<file path="src/rtl/mux_rr_arb_if.sv">
// Handshake bundle for mux_rr_arb: N producer channels fanned into one registered
// consumer stage. The slave modport is the arbiter's view of the bundle.
interface mux_rr_arb_if #(
    parameter int N     = 3,
    parameter int W     = 4,
    parameter int SEL_W = $clog2(N)
);
    logic                 mode;
    logic [N*W-1:0]       in_data;
    logic [N-1:0]         in_valid;
    logic [N-1:0]         in_ready;
    logic [W-1:0]         out_data;
    logic [SEL_W-1:0]     out_sel;
    logic                 out_valid;
    logic                 out_ready;

    modport slave (
        input  mode, in_data, in_valid, out_ready,
        output in_ready, out_data, out_sel, out_valid
    );

    modport master (
        output mode, in_data, in_valid, out_ready,
        input  in_ready, out_data, out_sel, out_valid
    );
endinterface

</file>
<file path="src/rtl/mux_rr_arb.sv">
// N-channel registered mux with round-robin / fixed-priority arbitration.
// One output stage; a new beat may load on the same edge the held beat drains.
module mux_rr_arb #(
    parameter int N     = 3,
    parameter int W     = 4,
    parameter int SEL_W = $clog2(N)
) (
    input  logic          clk,
    input  logic          rst,
    mux_rr_arb_if.slave   bus
);

    logic [W-1:0]     out_data_q,  out_data_d;
    logic [SEL_W-1:0] out_sel_q,   out_sel_d;
    logic             out_valid_q, out_valid_d;
    logic [SEL_W-1:0] ptr_q,       ptr_d;

    logic             load_en_s;
    logic             gnt_any_s;
    logic [SEL_W-1:0] gnt_idx_s;
    logic [N-1:0]     gnt_onehot_s;
    logic [W-1:0]     gnt_data_s;

    // Returns {found, index}; the search starts at 'start' (or 0 when fixed) and wraps.
    function automatic logic [SEL_W:0] find_grant(
        input logic [N-1:0]     req,
        input logic [SEL_W-1:0] start,
        input logic             fixed
    );
        logic             found;
        logic [SEL_W-1:0] g;
        logic [SEL_W-1:0] idx;
        found = 1'b0;
        g     = '0;
        idx   = fixed ? '0 : start;
        for (int k = 0; k < N; k++) begin
            if (!found && req[idx]) begin
                found = 1'b1;
                g     = idx;
            end else begin
                found = found;
            end
            idx = (idx == SEL_W'(N - 1)) ? '0 : idx + SEL_W'(1);
        end
        return {found, g};
    endfunction

    function automatic logic [W-1:0] select_data(
        input logic [N*W-1:0]   data,
        input logic [SEL_W-1:0] sel
    );
        logic [W-1:0] d;
        d = '0;
        for (int i = 0; i < N; i++) begin
            if (SEL_W'(i) == sel) begin
                d = data[i*W +: W];
            end else begin
                d = d;
            end
        end
        return d;
    endfunction

    assign load_en_s = !out_valid_q || bus.out_ready;

    // Grant: suppressed in reset and while the output stage is stalled.
    always_comb begin
        gnt_any_s    = 1'b0;
        gnt_idx_s    = '0;
        gnt_onehot_s = '0;
        if (!rst && load_en_s) begin
            {gnt_any_s, gnt_idx_s} = find_grant(bus.in_valid, ptr_q, bus.mode);
        end else begin
            gnt_any_s = 1'b0;
        end
        for (int i = 0; i < N; i++) begin
            gnt_onehot_s[i] = gnt_any_s && (SEL_W'(i) == gnt_idx_s);
        end
        gnt_data_s = select_data(bus.in_data, gnt_idx_s);
    end

    // Output stage and pointer next-state.
    always_comb begin
        out_data_d  = out_data_q;
        out_sel_d   = out_sel_q;
        out_valid_d = out_valid_q;
        ptr_d       = ptr_q;
        if (gnt_any_s) begin
            out_data_d  = gnt_data_s;
            out_sel_d   = gnt_idx_s;
            out_valid_d = 1'b1;
            if (!bus.mode) begin
                ptr_d = (gnt_idx_s == SEL_W'(N - 1)) ? '0 : gnt_idx_s + SEL_W'(1);
            end else begin
                ptr_d = ptr_q;
            end
        end else if (out_valid_q && bus.out_ready) begin
            out_valid_d = 1'b0;
        end else begin
            out_valid_d = out_valid_q;
        end
    end

    // State registers with synchronous reset.
    always_ff @(posedge clk) begin
        if (rst) begin
            out_data_q  <= '0;
            out_sel_q   <= '0;
            out_valid_q <= 1'b0;
            ptr_q       <= '0;
        end else begin
            out_data_q  <= out_data_d;
            out_sel_q   <= out_sel_d;
            out_valid_q <= out_valid_d;
            ptr_q       <= ptr_d;
        end
    end

    assign bus.in_ready  = gnt_onehot_s;
    assign bus.out_data  = out_data_q;
    assign bus.out_sel   = out_sel_q;
    assign bus.out_valid = out_valid_q;

endmodule

</file>
<file path="src/flat_wrapper.sv">
// flat-port wrapper written by rule: the top's interface ports become plain ports
module mux_rr_arb_flat 
#(
    parameter int N     = 3,
    parameter int W     = 4,
    parameter int SEL_W = $clog2(N)
)
  (clk, rst, bus_mode, bus_in_data, bus_in_valid, bus_out_ready, bus_in_ready, bus_out_data, bus_out_sel, bus_out_valid);
  mux_rr_arb_if #(.N(N), .W(W), .SEL_W(SEL_W)) bus_i ();
  input  logic clk;
  input  logic rst;
  input wire logic [$bits(bus_i.mode)-1:0] bus_mode;
  input wire logic [$bits(bus_i.in_data)-1:0] bus_in_data;
  input wire logic [$bits(bus_i.in_valid)-1:0] bus_in_valid;
  input wire logic [$bits(bus_i.out_ready)-1:0] bus_out_ready;
  output wire logic [$bits(bus_i.in_ready)-1:0] bus_in_ready;
  output wire logic [$bits(bus_i.out_data)-1:0] bus_out_data;
  output wire logic [$bits(bus_i.out_sel)-1:0] bus_out_sel;
  output wire logic [$bits(bus_i.out_valid)-1:0] bus_out_valid;
  assign bus_i.mode = bus_mode;
  assign bus_i.in_data = bus_in_data;
  assign bus_i.in_valid = bus_in_valid;
  assign bus_i.out_ready = bus_out_ready;
  assign bus_in_ready = bus_i.in_ready;
  assign bus_out_data = bus_i.out_data;
  assign bus_out_sel = bus_i.out_sel;
  assign bus_out_valid = bus_i.out_valid;
  mux_rr_arb #(.N(N), .W(W), .SEL_W(SEL_W)) u_core (.clk(clk), .rst(rst), .bus(bus_i));
endmodule
</file>
<file path="config.mk">
export PLATFORM = ihp-sg13g2
export DESIGN_NAME = mux_rr_arb_flat
export DESIGN_NICKNAME = d
export VERILOG_FILES = /design/src/rtl/mux_rr_arb_if.sv /design/src/rtl/mux_rr_arb.sv /design/src/flat_wrapper.sv
export SDC_FILE = /design/constraint.sdc
export NUM_CORES = 1
export LEC_CHECK = 0
export ABC_AREA = 1
export BUFFER_PORTS_ARGS = -buffer_cell sg13g2_buf_2
export CAP_MARGIN = 30
export CORE_AREA = 18 18 81 84
export CTS_BUF_LIST = sg13g2_buf_16
export DETAILED_ROUTE_END_ITERATION = 10
export DIE_AREA = 0 0 99 102
export RECOVER_POWER = 100
export SYNTH_ARGS = -nofsm -noshare
export SYNTH_HDL_FRONTEND = slang
export SYNTH_SLANG_ARGS = --single-unit
</file>
<file path="constraint.sdc">
create_clock -name clk -period 1.97 [get_ports clk]
set_input_delay 0.591 -clock clk [delete_from_list [all_inputs] [get_ports clk]]
set_output_delay 0.591 -clock clk [all_outputs]
set_load 0.1 [all_outputs]
</file>
== Word-level counts from Yosys, hierarchy flattened ==
Index checks and enable logic that the tools add are counted.

* Register bits after elaboration: 9
* Input port bits: 19
* Output and inout port bits: 10
* Logic and storage cells: 56

* Add/sub/neg operators: 3
* Magnitude comparators: 3
* Equality and inequality tests: 5
* Mux-type cells: 25
* Bitwise operators: 1
* Reductions and logical operators: 15

{| class="wikitable"
|+ Operators by type and width
! operator !! count
|-
| 2-bit two-way mux || 8
|-
| 4-bit two-way mux || 3
|-
| 1-bit two-way mux || 11
|-
| 2-bit by 3-bit less-than comparator with 1-bit output (second input constant) || 3
|-
| 1-bit logical AND || 7
|-
| 2-bit by 1-bit adder with 2-bit output (second input constant) || 3
|-
| 1-bit binary-select mux with 2-bit select || 3
|-
| 2-bit equality test (second input constant) || 3
|-
| 1-bit logical NOT || 4
|-
| 1-bit by 2-bit equality test with 1-bit output (first input constant) || 1
|-
| 2-bit equality test (first input constant) || 1
|-
| 2-bit logical NOT || 1
|-
| 2-bit AND reduction || 1
|-
| 2-bit nonzero test || 1
|-
| 1-bit logical OR || 1
|-
| 1-bit NOT || 1
|}

== Depth between registers and ports, before layout ==
Gate-level depths: netlist of the first run.

* Depth after elaboration: 17
* Gate-level depth with buffers: 14
* Depth with buffers taken out: 14

== Worst setup path before layout of the first run ==
OpenSTA, ideal clock, no wires.

* Path type: input -> output
* From: input bus_mode
* To: output bus_in_ready[0]
* Arrival: 1.879 ns
* Required time: 1.379 ns
* Setup slack: -0.500 ns
* Stages: 12
* Path through: inv_4 -> nand2_2 -> inv_4 -> nand2_2 -> nand2_1 -> nor2b_2 -> nor2_2 -> a21oi_2 -> buf_8 -> nand2_1 -> nand2_1 -> nor2_1

* Longest elaborated chain between the ends: 15
* Elaborated cells on any way between the ends: 29
* Classes of those cells: add/sub (2); eq/ne (2); mux (19); reduce/logical (6)

{| class="wikitable"
|+ RTL lines
! what !! line !! source
|-
| start, declared || flat_wrapper.sv:12 || <nowiki>input wire logic [$bits(bus_i.mode)-1:0] bus_mode;</nowiki>
|-
| 2-bit two-way mux (*) || mux_rr_arb.sv:35 || <nowiki>idx = fixed ? '0 : start;</nowiki>
|-
| branches (longest 13 deep; another with 2-bit by 1-bit adder with 2-bit output) || -- ||
|-
| 1-bit logical AND (*) || mux_rr_arb.sv:77 || <nowiki>gnt_onehot_s[i] = gnt_any_s && (SEL_W'(i) == gnt_idx_s);</nowiki>
|-
| end, declared || flat_wrapper.sv:16 || <nowiki>output wire logic [$bits(bus_i.in_ready)-1:0] bus_in_ready;</nowiki>
|}

Every way passes the cells marked *. The select of a mux whose other input is x is not followed.

== Worst setup path after layout of the first run ==
Ends and elaborated chain as after synthesis.

==> out/qor.yml, run 1 <==
fin_nets: 196
io-pin-count: 29
crit_family: "buffers and inverters"
worstMarginPinSlew_ns: 0.424
wirelength_um: 3390
cp_slowest_cell: "nor3_2"
yosysTopAreaCell: "dfrbpq_1"
grt_pass1_wl_um: 5460
hold_violations: 0
tap_cells: 0
reg2regPathDepth: 20
dieArea_um2: 10100
vdd_drop_max_mv: 3.66
cts_sinks: 9
min_to: "u_core.bus.out_sel[0]$_SDFFE_PP0P_"
clk_latency_ns: 0.12
vias: 882
wl_metal4_um: 160
netlist.area_leader.share_pct: 35.0
ys_warn_count: 1
yosysMostFrequentCell: "nand3_1"
drtAntennaViolNets: 0
multi_input_area_um2: 753
period_minus_slack_ns: 2.11
endpoint_kind: "output pin"
r2r_setup_slack_ns: 0.23
wl_per_cell_um: 19.3
fin_util_pct: 54.0
dpl_worst_slack_ns: -0.217
metal3_length_um: 1270
crit_type: "input port to output pin"
cts_tree: "done"
rsz0062_at_grt: "yes"
ctsLongestPathBuffers: 2
layout-drive-gt1-share_pct: 36.4
synth.area.top_cells: "dfrbpq_1 (35%), nand3_1 (15%), nand2_1 (9.8%)"
worstPathCellList: "buf_16 -> inv_8 -> nand2_2 -> nor3_2 -> inv_2 -> nand2_2 -> nor2_2 -> a21oi_2 -> buf_1 -> inv_4 -> nor2_2 -> buf_16"
hold_start: "u_core.bus.out_sel[0]$_SDFFE_PP0P_"
grt_pass1_vias: 898
drt_iter0_drc: 42
p_leak_uw: 0.131
power_density_nw_per_um2: 368
ff_latch_area_um2: 441
place.port_buffers: 28
status: "finished with violations"
n_fill_cell: 243
r2r_start: "u_core.ptr_q[0]$_SDFFE_PP0P_"
cts_buffers: 3
crit_arrival_ns: 1.52
antenna_found_initial: 0
critPathLaunchType: "input port"
drc_errors: 0
path_clk_slew_ns: 0.02
dp_hpwl_um: 2500
metal2Wirelength_um: 1960
synth_area_um2: 1260
dr.pass1.iters: 4
r2r_end: "u_core.ptr_q[0]$_SDFFE_PP0P_"
cts_root_buf: "buf_16"
avgSynthCellArea_um2: 12.5
slew_headroom_pct: 83.1
synth_seq_cells: 9
grt_start_max_net_pins: 9
slew_violations: 0
start_util_pct: 31.4
cts_hold_buf: 0
fp.dieH_um: 102
placedInstanceArea_um2: 1820
h-tree-depth: 1
final_area_um2: 2170
drv_fanout: 0
track_usage_pct: 4.92
crit_buf_inv: 6
setup_violations: 4
ys_seq_area_share_pct: 35.0
synth_cell_type_count: 19
viasPerCell: 5.01
setup_slack_ns: -0.142
crit_path_max_incr_delay_ns: 0.14
max_cap_viol_count: 0
core_um2: 4010
synth_flop_cell: "dfrbpq_1"
rows: 17
hold_class: "register to register"
worstPathRequired_ns: 1.38
failed_checks: "negative setup slack"
synth.top_cells.by_count: "nand3_1 (21), nand2_1 (17), dfrbpq_1 (9)"
synthToLayoutAreaGrowth_pct: 71.8
n_antenna_cell: 0
synthCells: 101
gp_congestion: 0.509
die_w_um: 99
max_freq_mhz: 473
whs_path_depth: 2
grt-ovfl-total: 0
skew_ns: 0.000406
highest_layer: "Metal4"
worst-path-max-fanout: 4
min_period_over_period_pct: 107
## how the worst max path moves through the flow
stage / from / endpoint / slack [ns] / cells past startpoint
after floorplan: bus_mode / bus_in_ready[0] / -0.20 / 12
after global placement: bus_mode / bus_in_ready[0] / -0.18 / 13
after detailed placement: bus_mode / bus_in_ready[0] / -0.22 / 13
after CTS: bus_mode / bus_in_ready[0] / -0.13 / 13
after global routing: bus_mode / bus_in_ready[0] / -0.23 / 13
final: bus_mode / bus_in_ready[0] / -0.14 / 12
## layout make-up
| cell class | count | share of cell area (%) |
|---|---|---|
| multi-input combinational | 77 | 34.8 |
| timing repair buffer | 64 | 30.3 |
| sequential | 9 | 20.4 |
| clock buffer | 3 | 6.28 |
| inverter | 13 | 5.03 |
| tie | 9 | 3.02 |
| clock inverter | 1 | 0.251 |
## timing repair
action | CTS | global route
pin swaps | 6 | 12
setup buffers | 19 | 3
gates resized for setup | 9 | 12
setup endpoints to repair | 3 | 7
## state kept, by name, summed over array words and instances, names as in the netlist
name and cells:
u_core.bus.out_valid 1, u_core.bus.out_sel 2, u_core.ptr_q 2, u_core.bus.out_data 4
## worst reg2reg max path: cells and delay by family (launching register included)
family | cells | stage delay (ns)
AND/OR/NAND/NOR | 9 | 0.66
flip-flops | 1 | 0.23
AO/OA/AOI/OAI | 1 | 0.05
buffers and inverters | 10 | 0.68
## metrics by stage
stage	instances	hold slack, ns	setup TNS, ns	total power [µW]
after floorplan	109	0.326	-0.380	416
after global placement	154	0.286	-0.405	484
after detailed placement	154	0.300	-0.501	487
after CTS	177	0.306	-0.426	798
after global routing	176	0.325	-0.760	828
final	176	0.296	-0.408	798
## cell usage in the layout (no fill, tap or decap)
master,n
a21oi_2,3
nor2b_2,1
nor3_1,1
inv_2,2
nand2b_1,1
nand3_1,21
a21oi_1,3
inv_1,7
buf_1,38
o21ai_1,2
inv_8,1
nor2b_1,7
tiehi,9
nor2_2,8
dfrbpq_1,9
buf_2,22
inv_4,4
buf_16,7
nand2_2,13
nor3_2,3
nor2_1,3
nand2_1,11
## report_power, final
| group | total, µW | internal (µW) | switching, µW |
|---|---|---|---|
| combinational | 233 | 85.3 | 147 |
| clock | 288 | 223 | 64.8 |
| sequential | 278 | 271 | 6.81 |
## per-layer routing
metal   track usage [%]  vias to the layer above
Metal4                0                        0
Metal5                0                        -
Metal1                -                      473
Metal3             6.13                       23
Metal2             14.4                      386
## logic make-up after synthesis
| group | count (synthesis) | share of synthesized area, % |
|---|---|---|
| other | 1 | 0.576 |
| buffers and inverters | 14 | 9.06 |
| DFF | 9 | 35.0 |
| and+or+nand+nor | 69 | 49.2 |
| AOI/OAI and AO/OA | 8 | 6.19 |
Note: power is estimated with default switching activity, not from simulation.
==> run 2: changes to the inputs <==
- BUFFER_PORTS_ARGS: -buffer_cell sg13g2_buf_2 -> -buffer_cell sg13g2_buf_4
- CTS_CLUSTER_DIAMETER: not set -> 50
==> run 2 against run 1 <==
Critical endpoint unchanged. Cell count is 1.1% higher. Non-clock buffer count is 2 higher. The flow still finishes with violations (negative setup slack). Power up 1.2%. Register-to-register slack worse by 0.06 ns. Global-route usage increased by 0.052 points. Via count up 0.45%. Sequential share of layout area decreased by 1.1 points.
==> out/qor.yml, run 2 (synthesis results as in run 1) <==
core_um2: 4010  # unchanged
worstPathRequired_ns: 1.38  # about the same
r2r_start: "u_core.ptr_q[0]$_SDFFE_PP0P_"  # unchanged
slew_violations: 0  # unchanged
synthToLayoutAreaGrowth_pct: 81.6  # was 71.8%
drtAntennaViolNets: 0  # unchanged
r2r_end: "u_core.ptr_q[0]$_SDFFE_PP0P_"  # unchanged
gp_congestion: 0.511  # was 0.509
endpoint_kind: "output pin"  # unchanged
min_period_over_period_pct: 109  # was 107%
status: "finished with violations"  # unchanged
placedInstanceArea_um2: 1870  # was 1820 µm²
worstPathCellList: "buf_16 -> inv_8 -> nand2_2 -> nor3_2 -> buf_2 -> a21oi_2 -> nand2_2 -> nand2_2 -> nand2_2 -> nand2_2 -> nand2_2 -> nand2_2 -> nor2_2 -> buf_8"  # was buf_16 -> inv_8 -> nand2_2 -> nor3_2 -> inv_2 -> nand2_2 -> nor2_2 -> a21oi_2 -> buf_1 -> inv_4 -> nor2_2 -> buf_16
most-common-layout-cells: "buf_1 (38), nand3_1 (21), buf_4 (17), nand2_2 (15)"  # was buf_1 (38), buf_2 (22), nand3_1 (21), nand2_2 (13), nand2_1 (11)
viasPerCell: 4.98  # was 5.01
drc_errors: 0  # unchanged
rows: 17  # unchanged
top_usage_layer: "Metal2"  # unchanged
path_clk_slew_ns: 0.02  # about the same
final_area_um2: 2290  # was 2170 µm²
dp_cells: 155  # was 154
cts_sinks: 9  # unchanged
drv_fanout: 0  # unchanged
gr-usage-metal2_pct: 13.4  # was 14.4%
start_util_pct: 31.4  # unchanged
cts_hold_buf: 0  # unchanged
vias: 886  # was 882
slew_headroom_pct: 83.1  # about the same
antenna_found_initial: 0  # unchanged
n_antenna_cell: 0  # unchanged
drt_iter0_drc: 63  # was 42
cpMostUsedCell: "nand2_2"
grt-ovfl-total: 0  # unchanged
ctsLongestPathBuffers: 2  # unchanged
dp_hpwl_um: 2470  # was 2500 µm
grt_start_max_net_pins: 8  # was 9
max_freq_mhz: 467  # was 473 MHz
dr.pass1.iters: 4  # unchanged
die_w_um: 99  # unchanged
use_metal4_pct: 0.235  # was 0%
fin_util_pct: 57.1  # was 54.0%
hold_violations: 0  # unchanged
fp.dieH_um: 102  # unchanged
max_cap_viol_count: 0  # unchanged
critPathLaunchType: "input port"  # unchanged
finalPower_uw: 808  # was 798 µW
power_density_nw_per_um2: 353  # was 368 nW/µm²
p_leak_uw: 0.126  # was 0.131 µW
tns_ns: -0.582  # was -0.408 ns
final_common_cell: "buf_1"  # unchanged
setup_violations: 4  # unchanged
tap_cells: 0  # unchanged
cts_buffers: 3  # unchanged
crit_path_max_incr_delay_ns: 0.13  # was 0.14 ns
wirelength_um: 3410  # was 3390 µm
cp_slowest_cell: "nor3_2"  # unchanged
fin_nets: 198  # was 196
period_minus_slack_ns: 2.14  # was 2.11 ns
grt_pass1_wl_um: 5480  # was 5460 µm
hold_start: "u_core.bus.out_sel[0]$_SDFFE_PP0P_"  # unchanged
crit_arrival_ns: 1.55  # was 1.52 ns
crit_buf_inv: 4  # was 6
r2r_setup_slack_ns: 0.17  # was 0.23 ns
h-tree-depth: 1  # unchanged
cts_tree: "done"  # unchanged
worstMarginPinSlew_ns: 0.424  # about the same
cts_root_buf: "buf_16"  # unchanged
layout-drive-gt1-share_pct: 38.8  # was 36.4%
n_fill_cell: 238  # was 243
clk_latency_ns: 0.12  # about the same
use_metal3_pct: 6.91  # was 6.13%
reg2regPathDepth: 21  # was 20
place.port_buffers: 28  # unchanged
skew_ns: 0.000924  # was 0.000406 ns
crit_type: "input port to output pin"  # unchanged
wl_per_cell_um: 19.1  # was 19.3 µm
io-pin-count: 29  # unchanged
crit_family: "simple AND/OR/NAND/NOR gates"  # was buffers and inverters
instances_no_fill: 178  # was 176
grt_pass1_vias: 906  # was 898
min_to: "u_core.bus.out_sel[0]$_SDFFE_PP0P_"  # unchanged
dieArea_um2: 10100  # unchanged
rsz0062_at_grt: "yes"  # unchanged
hold_class: "register to register"  # unchanged
whs_path_depth: 2  # unchanged
vdd_drop_max_mv: 3.76  # was 3.66 mV
largest_register_ffs: 4  # unchanged
track_usage_pct: 4.97  # was 4.92%
worst-path-max-fanout: 4  # unchanged
failed_checks: "negative setup slack"  # unchanged
setup_slack_ns: -0.173  # was -0.142 ns
-- run 2: changes by cell type in the layout (fill, tap and decap cells not counted) --
| cell | previous run | this run |
|---|---|---|
| nor3_2 | 3 | 4 |
| a21oi_2 | 3 | 2 |
| buf_2 | 22 | 5 |
| inv_2 | 2 | 4 |
| nor3_1 | 1 | 0 |
| nor2_2 | 8 | 9 |
| a21oi_1 | 3 | 4 |
| nand2_1 | 11 | 9 |
| inv_4 | 4 | 2 |
| buf_16 | 7 | 6 |
| buf_4 | 0 | 17 |
| buf_8 | 0 | 3 |
| nand2_2 | 13 | 15 |
| nor2_1 | 3 | 2 |
-- run 2: worst register-to-register path, stage delays in order (launching register included) --
cell and delay (ns):
dfrbpq_1 0.23, inv_2 0.06, nor2_2 0.10, nand3_1 0.09, nand2_1 0.06, nor2b_2 0.05, nor2_2 0.08, nand3_1 0.11
nand2_2 0.06, nand2_2 0.08, nand2_2 0.06, buf_1 0.07, buf_2 0.08, buf_2 0.07, buf_1 0.06, buf_1 0.06
buf_1 0.06, buf_1 0.06, buf_1 0.06, buf_1 0.07, buf_1 0.06, a21oi_1 0.05
-- run 2: timing repair --
action | CTS | global route
cloned | 0 | 0
pin swaps | 6 | 12
setup buffers | 16 | 6
setup endpoints to repair | 3 | 8
hold endpoints to repair | 0 | 0
gates resized for setup | 9 | 18
-- run 2: stage by stage --
stage | hold WS (ns) | worst slack, ns
2_1_floorplan | 0.326 | -0.198
3_3_place_gp | 0.289 | -0.154
3_5_place_dp | 0.294 | -0.194
4_1_cts | 0.300 | -0.124
5_1_grt | 0.315 | -0.252
6_report | 0.291 | -0.173
-- run 2: power breakdown --
part           switching [µW]  total (µW)  internal (µW)
sequential               6.91         278            271
clock                    62.5         285            223
combinational             149         244           95.7
total                     218         808            590
-- run 2: worst max path at each step --
stage	start	end	cells after the start
detailed placement	bus_mode	bus_in_ready[0]	13
finish	bus_mode	bus_in_ready[0]	14
global placement	bus_mode	bus_in_ready[0]	13
CTS	bus_mode	bus_in_ready[0]	13
floorplan	bus_mode	bus_in_ready[0]	12
global route	bus_mode	bus_in_ready[0]	14
-- run 2: layout make-up --
class / count / area [µm²] / share of cell area [%]
Timing Repair Buffer: 66 / 775 / 33.8
Multi-Input combinational cell: 77 / 766 / 33.4
Sequential cell: 9 / 441 / 19.3
Clock buffer: 3 / 136 / 5.94
Inverter: 13 / 102 / 4.44
Tie cell: 9 / 65.3 / 2.85
Clock inverter: 1 / 5.44 / 0.238
-- run 2: metal layers --
| metal | wire length [µm] | part of all wire [%] |
|---|---|---|
| Metal2 | 1920 | 56 |
| Metal5 | 0 | 0 |
| Metal4 | 205 | 6.0 |
| Metal3 | 1280 | 38 |
==> run 3: changes to the inputs <==
- clock period: 1.97 -> 2.4 ns (I/O delays scaled with it)
==> run 3 against run 2 <==
The run now ends clean. First-iteration DRC count grew 13%. Highest routed layer unchanged. Core utilization shrank 7.1 points. Wire length shrank 14%. Sequential share of layout area grew 2.7 points. Global-route usage shrank 0.91 points. Via count shrank 12%. Non-clock buffer count shrank 24. Largest cell class is now multi-input combinational cells. Clock skew is essentially flat. Clock power shrank 17%. Count of clock-buffer cells in the layout is the same.
==> out/qor.yml, run 3 (synthesis results as in run 1) <==
period_minus_slack_ns: 2.36
fp.dieH_um: 102  # unchanged
ff_latch_area_um2: 441  # unchanged
max_cap_viol_count: 0  # unchanged
status: "completed"  # was finished with violations
placedInstanceArea_um2: 1780  # was 1870 µm²
hold_class: "register to register"  # unchanged
most-common-layout-cells: "nand3_1 (21), buf_1 (20), buf_4 (17), nand2_2 (12), nand2_1 (12)"  # was buf_1 (38), nand3_1 (21), buf_4 (17), nand2_2 (15)
drt_iter0_drc: 71  # was 63
r2r_setup_slack_ns: 0.89  # was 0.17 ns
worstPathRequired_ns: 1.68  # was 1.38 ns
cts_buffers: 3  # unchanged
io-pin-count: 29  # unchanged
worstMarginPinSlew_ns: 0.426  # was 0.424 ns
crit_arrival_ns: 1.64  # was 1.55 ns
slew_violations: 0  # unchanged
vdd_drop_max_mv: 3.47  # was 3.76 mV
cts_hold_buf: 0  # unchanged
h-tree-depth: 1  # unchanged
crit_path_max_incr_delay_ns: 0.17  # was 0.13 ns
cts_tree: "done"  # unchanged
grt-ovfl-total: 0  # unchanged
n_fill_cell: 244  # was 238
skew_ns: 0.000784  # was 0.000924 ns
dr.pass1.iters: 4  # unchanged
core_um2: 4010  # unchanged
cpMostUsedCell: "nand2_2"  # unchanged
grt_pass1_wl_um: 4590  # was 5480 µm
track_usage_pct: 4.07  # was 4.97%
drv_fanout: 0  # unchanged
antenna_found_initial: 0  # unchanged
setup_violations: 0  # was 4
critPathLaunchType: "input port"  # unchanged
rsz0062_at_grt: "yes"  # unchanged
vias: 784  # was 886
synthToLayoutAreaGrowth_pct: 59.0  # was 81.6%
min_period_over_period_pct: 98.3
crit_type: "input port to output pin"  # unchanged
grt_start_max_net_pins: 9  # was 8
slew_headroom_pct: 83.0  # was 83.1%
drtAntennaViolNets: 0  # unchanged
gp_congestion: 0.520  # was 0.511
final_common_cell: "nand3_1"  # was buf_1
wirelength_um: 2950  # was 3410 µm
rows: 17  # unchanged
final_area_um2: 2000  # was 2290 µm²
layout-drive-gt1-share_pct: 36.4  # was 38.8%
clk_latency_ns: 0.12  # about the same
p_leak_uw: 0.142  # was 0.126 µW
hold_violations: 0  # unchanged
start_util_pct: 31.4  # unchanged
n_antenna_cell: 0  # unchanged
endpoint_kind: "output pin"  # unchanged
fin_nets: 174  # was 198
cp_slowest_cell: "nor3_2"  # unchanged
drc_errors: 0  # unchanged
tap_cells: 0  # unchanged
dieArea_um2: 10100  # unchanged
worstPathCellList: "buf_16 -> inv_8 -> nand2_2 -> nor3_2 -> a21oi_2 -> nand2_2 -> nor2_2 -> nor2_2 -> nand2_2 -> nand2_2 -> nand2_2 -> nor2_2 -> buf_8"  # was buf_16 -> inv_8 -> nand2_2 -> nor3_2 -> buf_2 -> a21oi_2 -> nand2_2 -> nand2_2 -> nand2_2 -> nand2_2 -> nand2_2 -> nand2_2 -> nor2_2 -> buf_8
ctsLongestPathBuffers: 2  # unchanged
path_clk_slew_ns: 0.02  # about the same
largest_register_ffs: 4  # unchanged
dp_hpwl_um: 2350  # was 2470 µm
cts_sinks: 9  # unchanged
die_w_um: 99  # unchanged
grt_pass1_vias: 788  # was 906
tns_ns: 0  # was -0.582 ns
max_freq_mhz: 424
cts_root_buf: "buf_16"  # unchanged
place.port_buffers: 28  # unchanged
finalPower_uw: 632  # was 808 µW
whs_ns: 0.289  # was 0.291 ns
multi_input_area_um2: 740  # was 766 µm²
worst-path-max-fanout: 4  # unchanged
wl_per_cell_um: 19.1  # about the same
fin_util_pct: 50.0  # was 57.1%
power_density_nw_per_um2: 315  # was 353 nW/µm²
viasPerCell: 5.09  # was 4.98
run 3: changes by cell type in the layout (fill, tap and decap cells not counted), moves of 2 or more:
| cell | delta |
|---|---|
| nand2_1 | +3 |
| nor2_1 | +2 |
| nor2_2 | -2 |
| buf_1 | -18 |
| buf_2 | -4 |
| nand2_2 | -3 |
| buf_16 | -2 |
run 3: critical path, delay by kind of cell:
| kind | cells | cell delay [ns] |
|---|---|---|
| simple gates | 9 | 0.66 |
| buf+inv | 3 | 0.19 |
| compound gates | 1 | 0.07 |
run 3: cell type report:
type,instances,share of cell area [%]
timing repair buffer,42,25.8
multi-input combinational,77,36.9
tie,9,3.26
clock inverter,1,0.271
inverter,13,4.98
clock buffer,3,6.79
sequential,9,22.0
run 3: path summary, 6_finish.rpt:
kind              cells past startpoint                          startpoint                             endpoint
setup / recovery                     13                            bus_mode                      bus_in_ready[0]
hold / removal                        2  u_core.bus.out_sel[0]$_SDFFE_PP0P_   u_core.bus.out_sel[0]$_SDFFE_PP0P_
hold reg to reg                       2  u_core.bus.out_sel[0]$_SDFFE_PP0P_   u_core.bus.out_sel[0]$_SDFFE_PP0P_
setup reg to reg                     13        u_core.ptr_q[0]$_SDFFE_PP0P_  u_core.bus.out_data[0]$_SDFFE_PP0P_
run 3: per-layer routing:
| metal | wire (µm) | up-vias | track usage [%] |
|---|---|---|---|
| Metal5 | 0 | - | 0 |
| Metal4 | 68 | 0 | 0 |
| Metal3 | 1240 | 20 | 6.02 |
| Metal2 | 1630 | 336 | 10.7 |
| Metal1 | - | 428 | - |
run 3: report_power, final:
| group | switching (µW) | internal (µW) | total (µW) |
|---|---|---|---|
| combinational | 111 | 56.4 | 167 |
| clock | 54.3 | 183 | 237 |
| sequential | 5.26 | 222 | 228 |
run 3: through the flow:
stage / std cells / setup WS, ns
2_1_floorplan: 109 / -0.0258
3_3_place_gp: 143 / 0.00810
3_5_place_dp: 143 / -0.00185
4_1_cts: 147 / 0.0167
5_1_grt: 154 / -0.0478
6_report: 154 / 0.0405
run 3: timing repair:
| action | in CTS | in global routing |
|---|---|---|
| setup buffers | 0 | 7 |
| resized for setup | 1 | 12 |
| endpoints found under the setup margin | 1 | 3 |
| cloned | 0 | 0 |
| pin swaps | 0 | 8 |
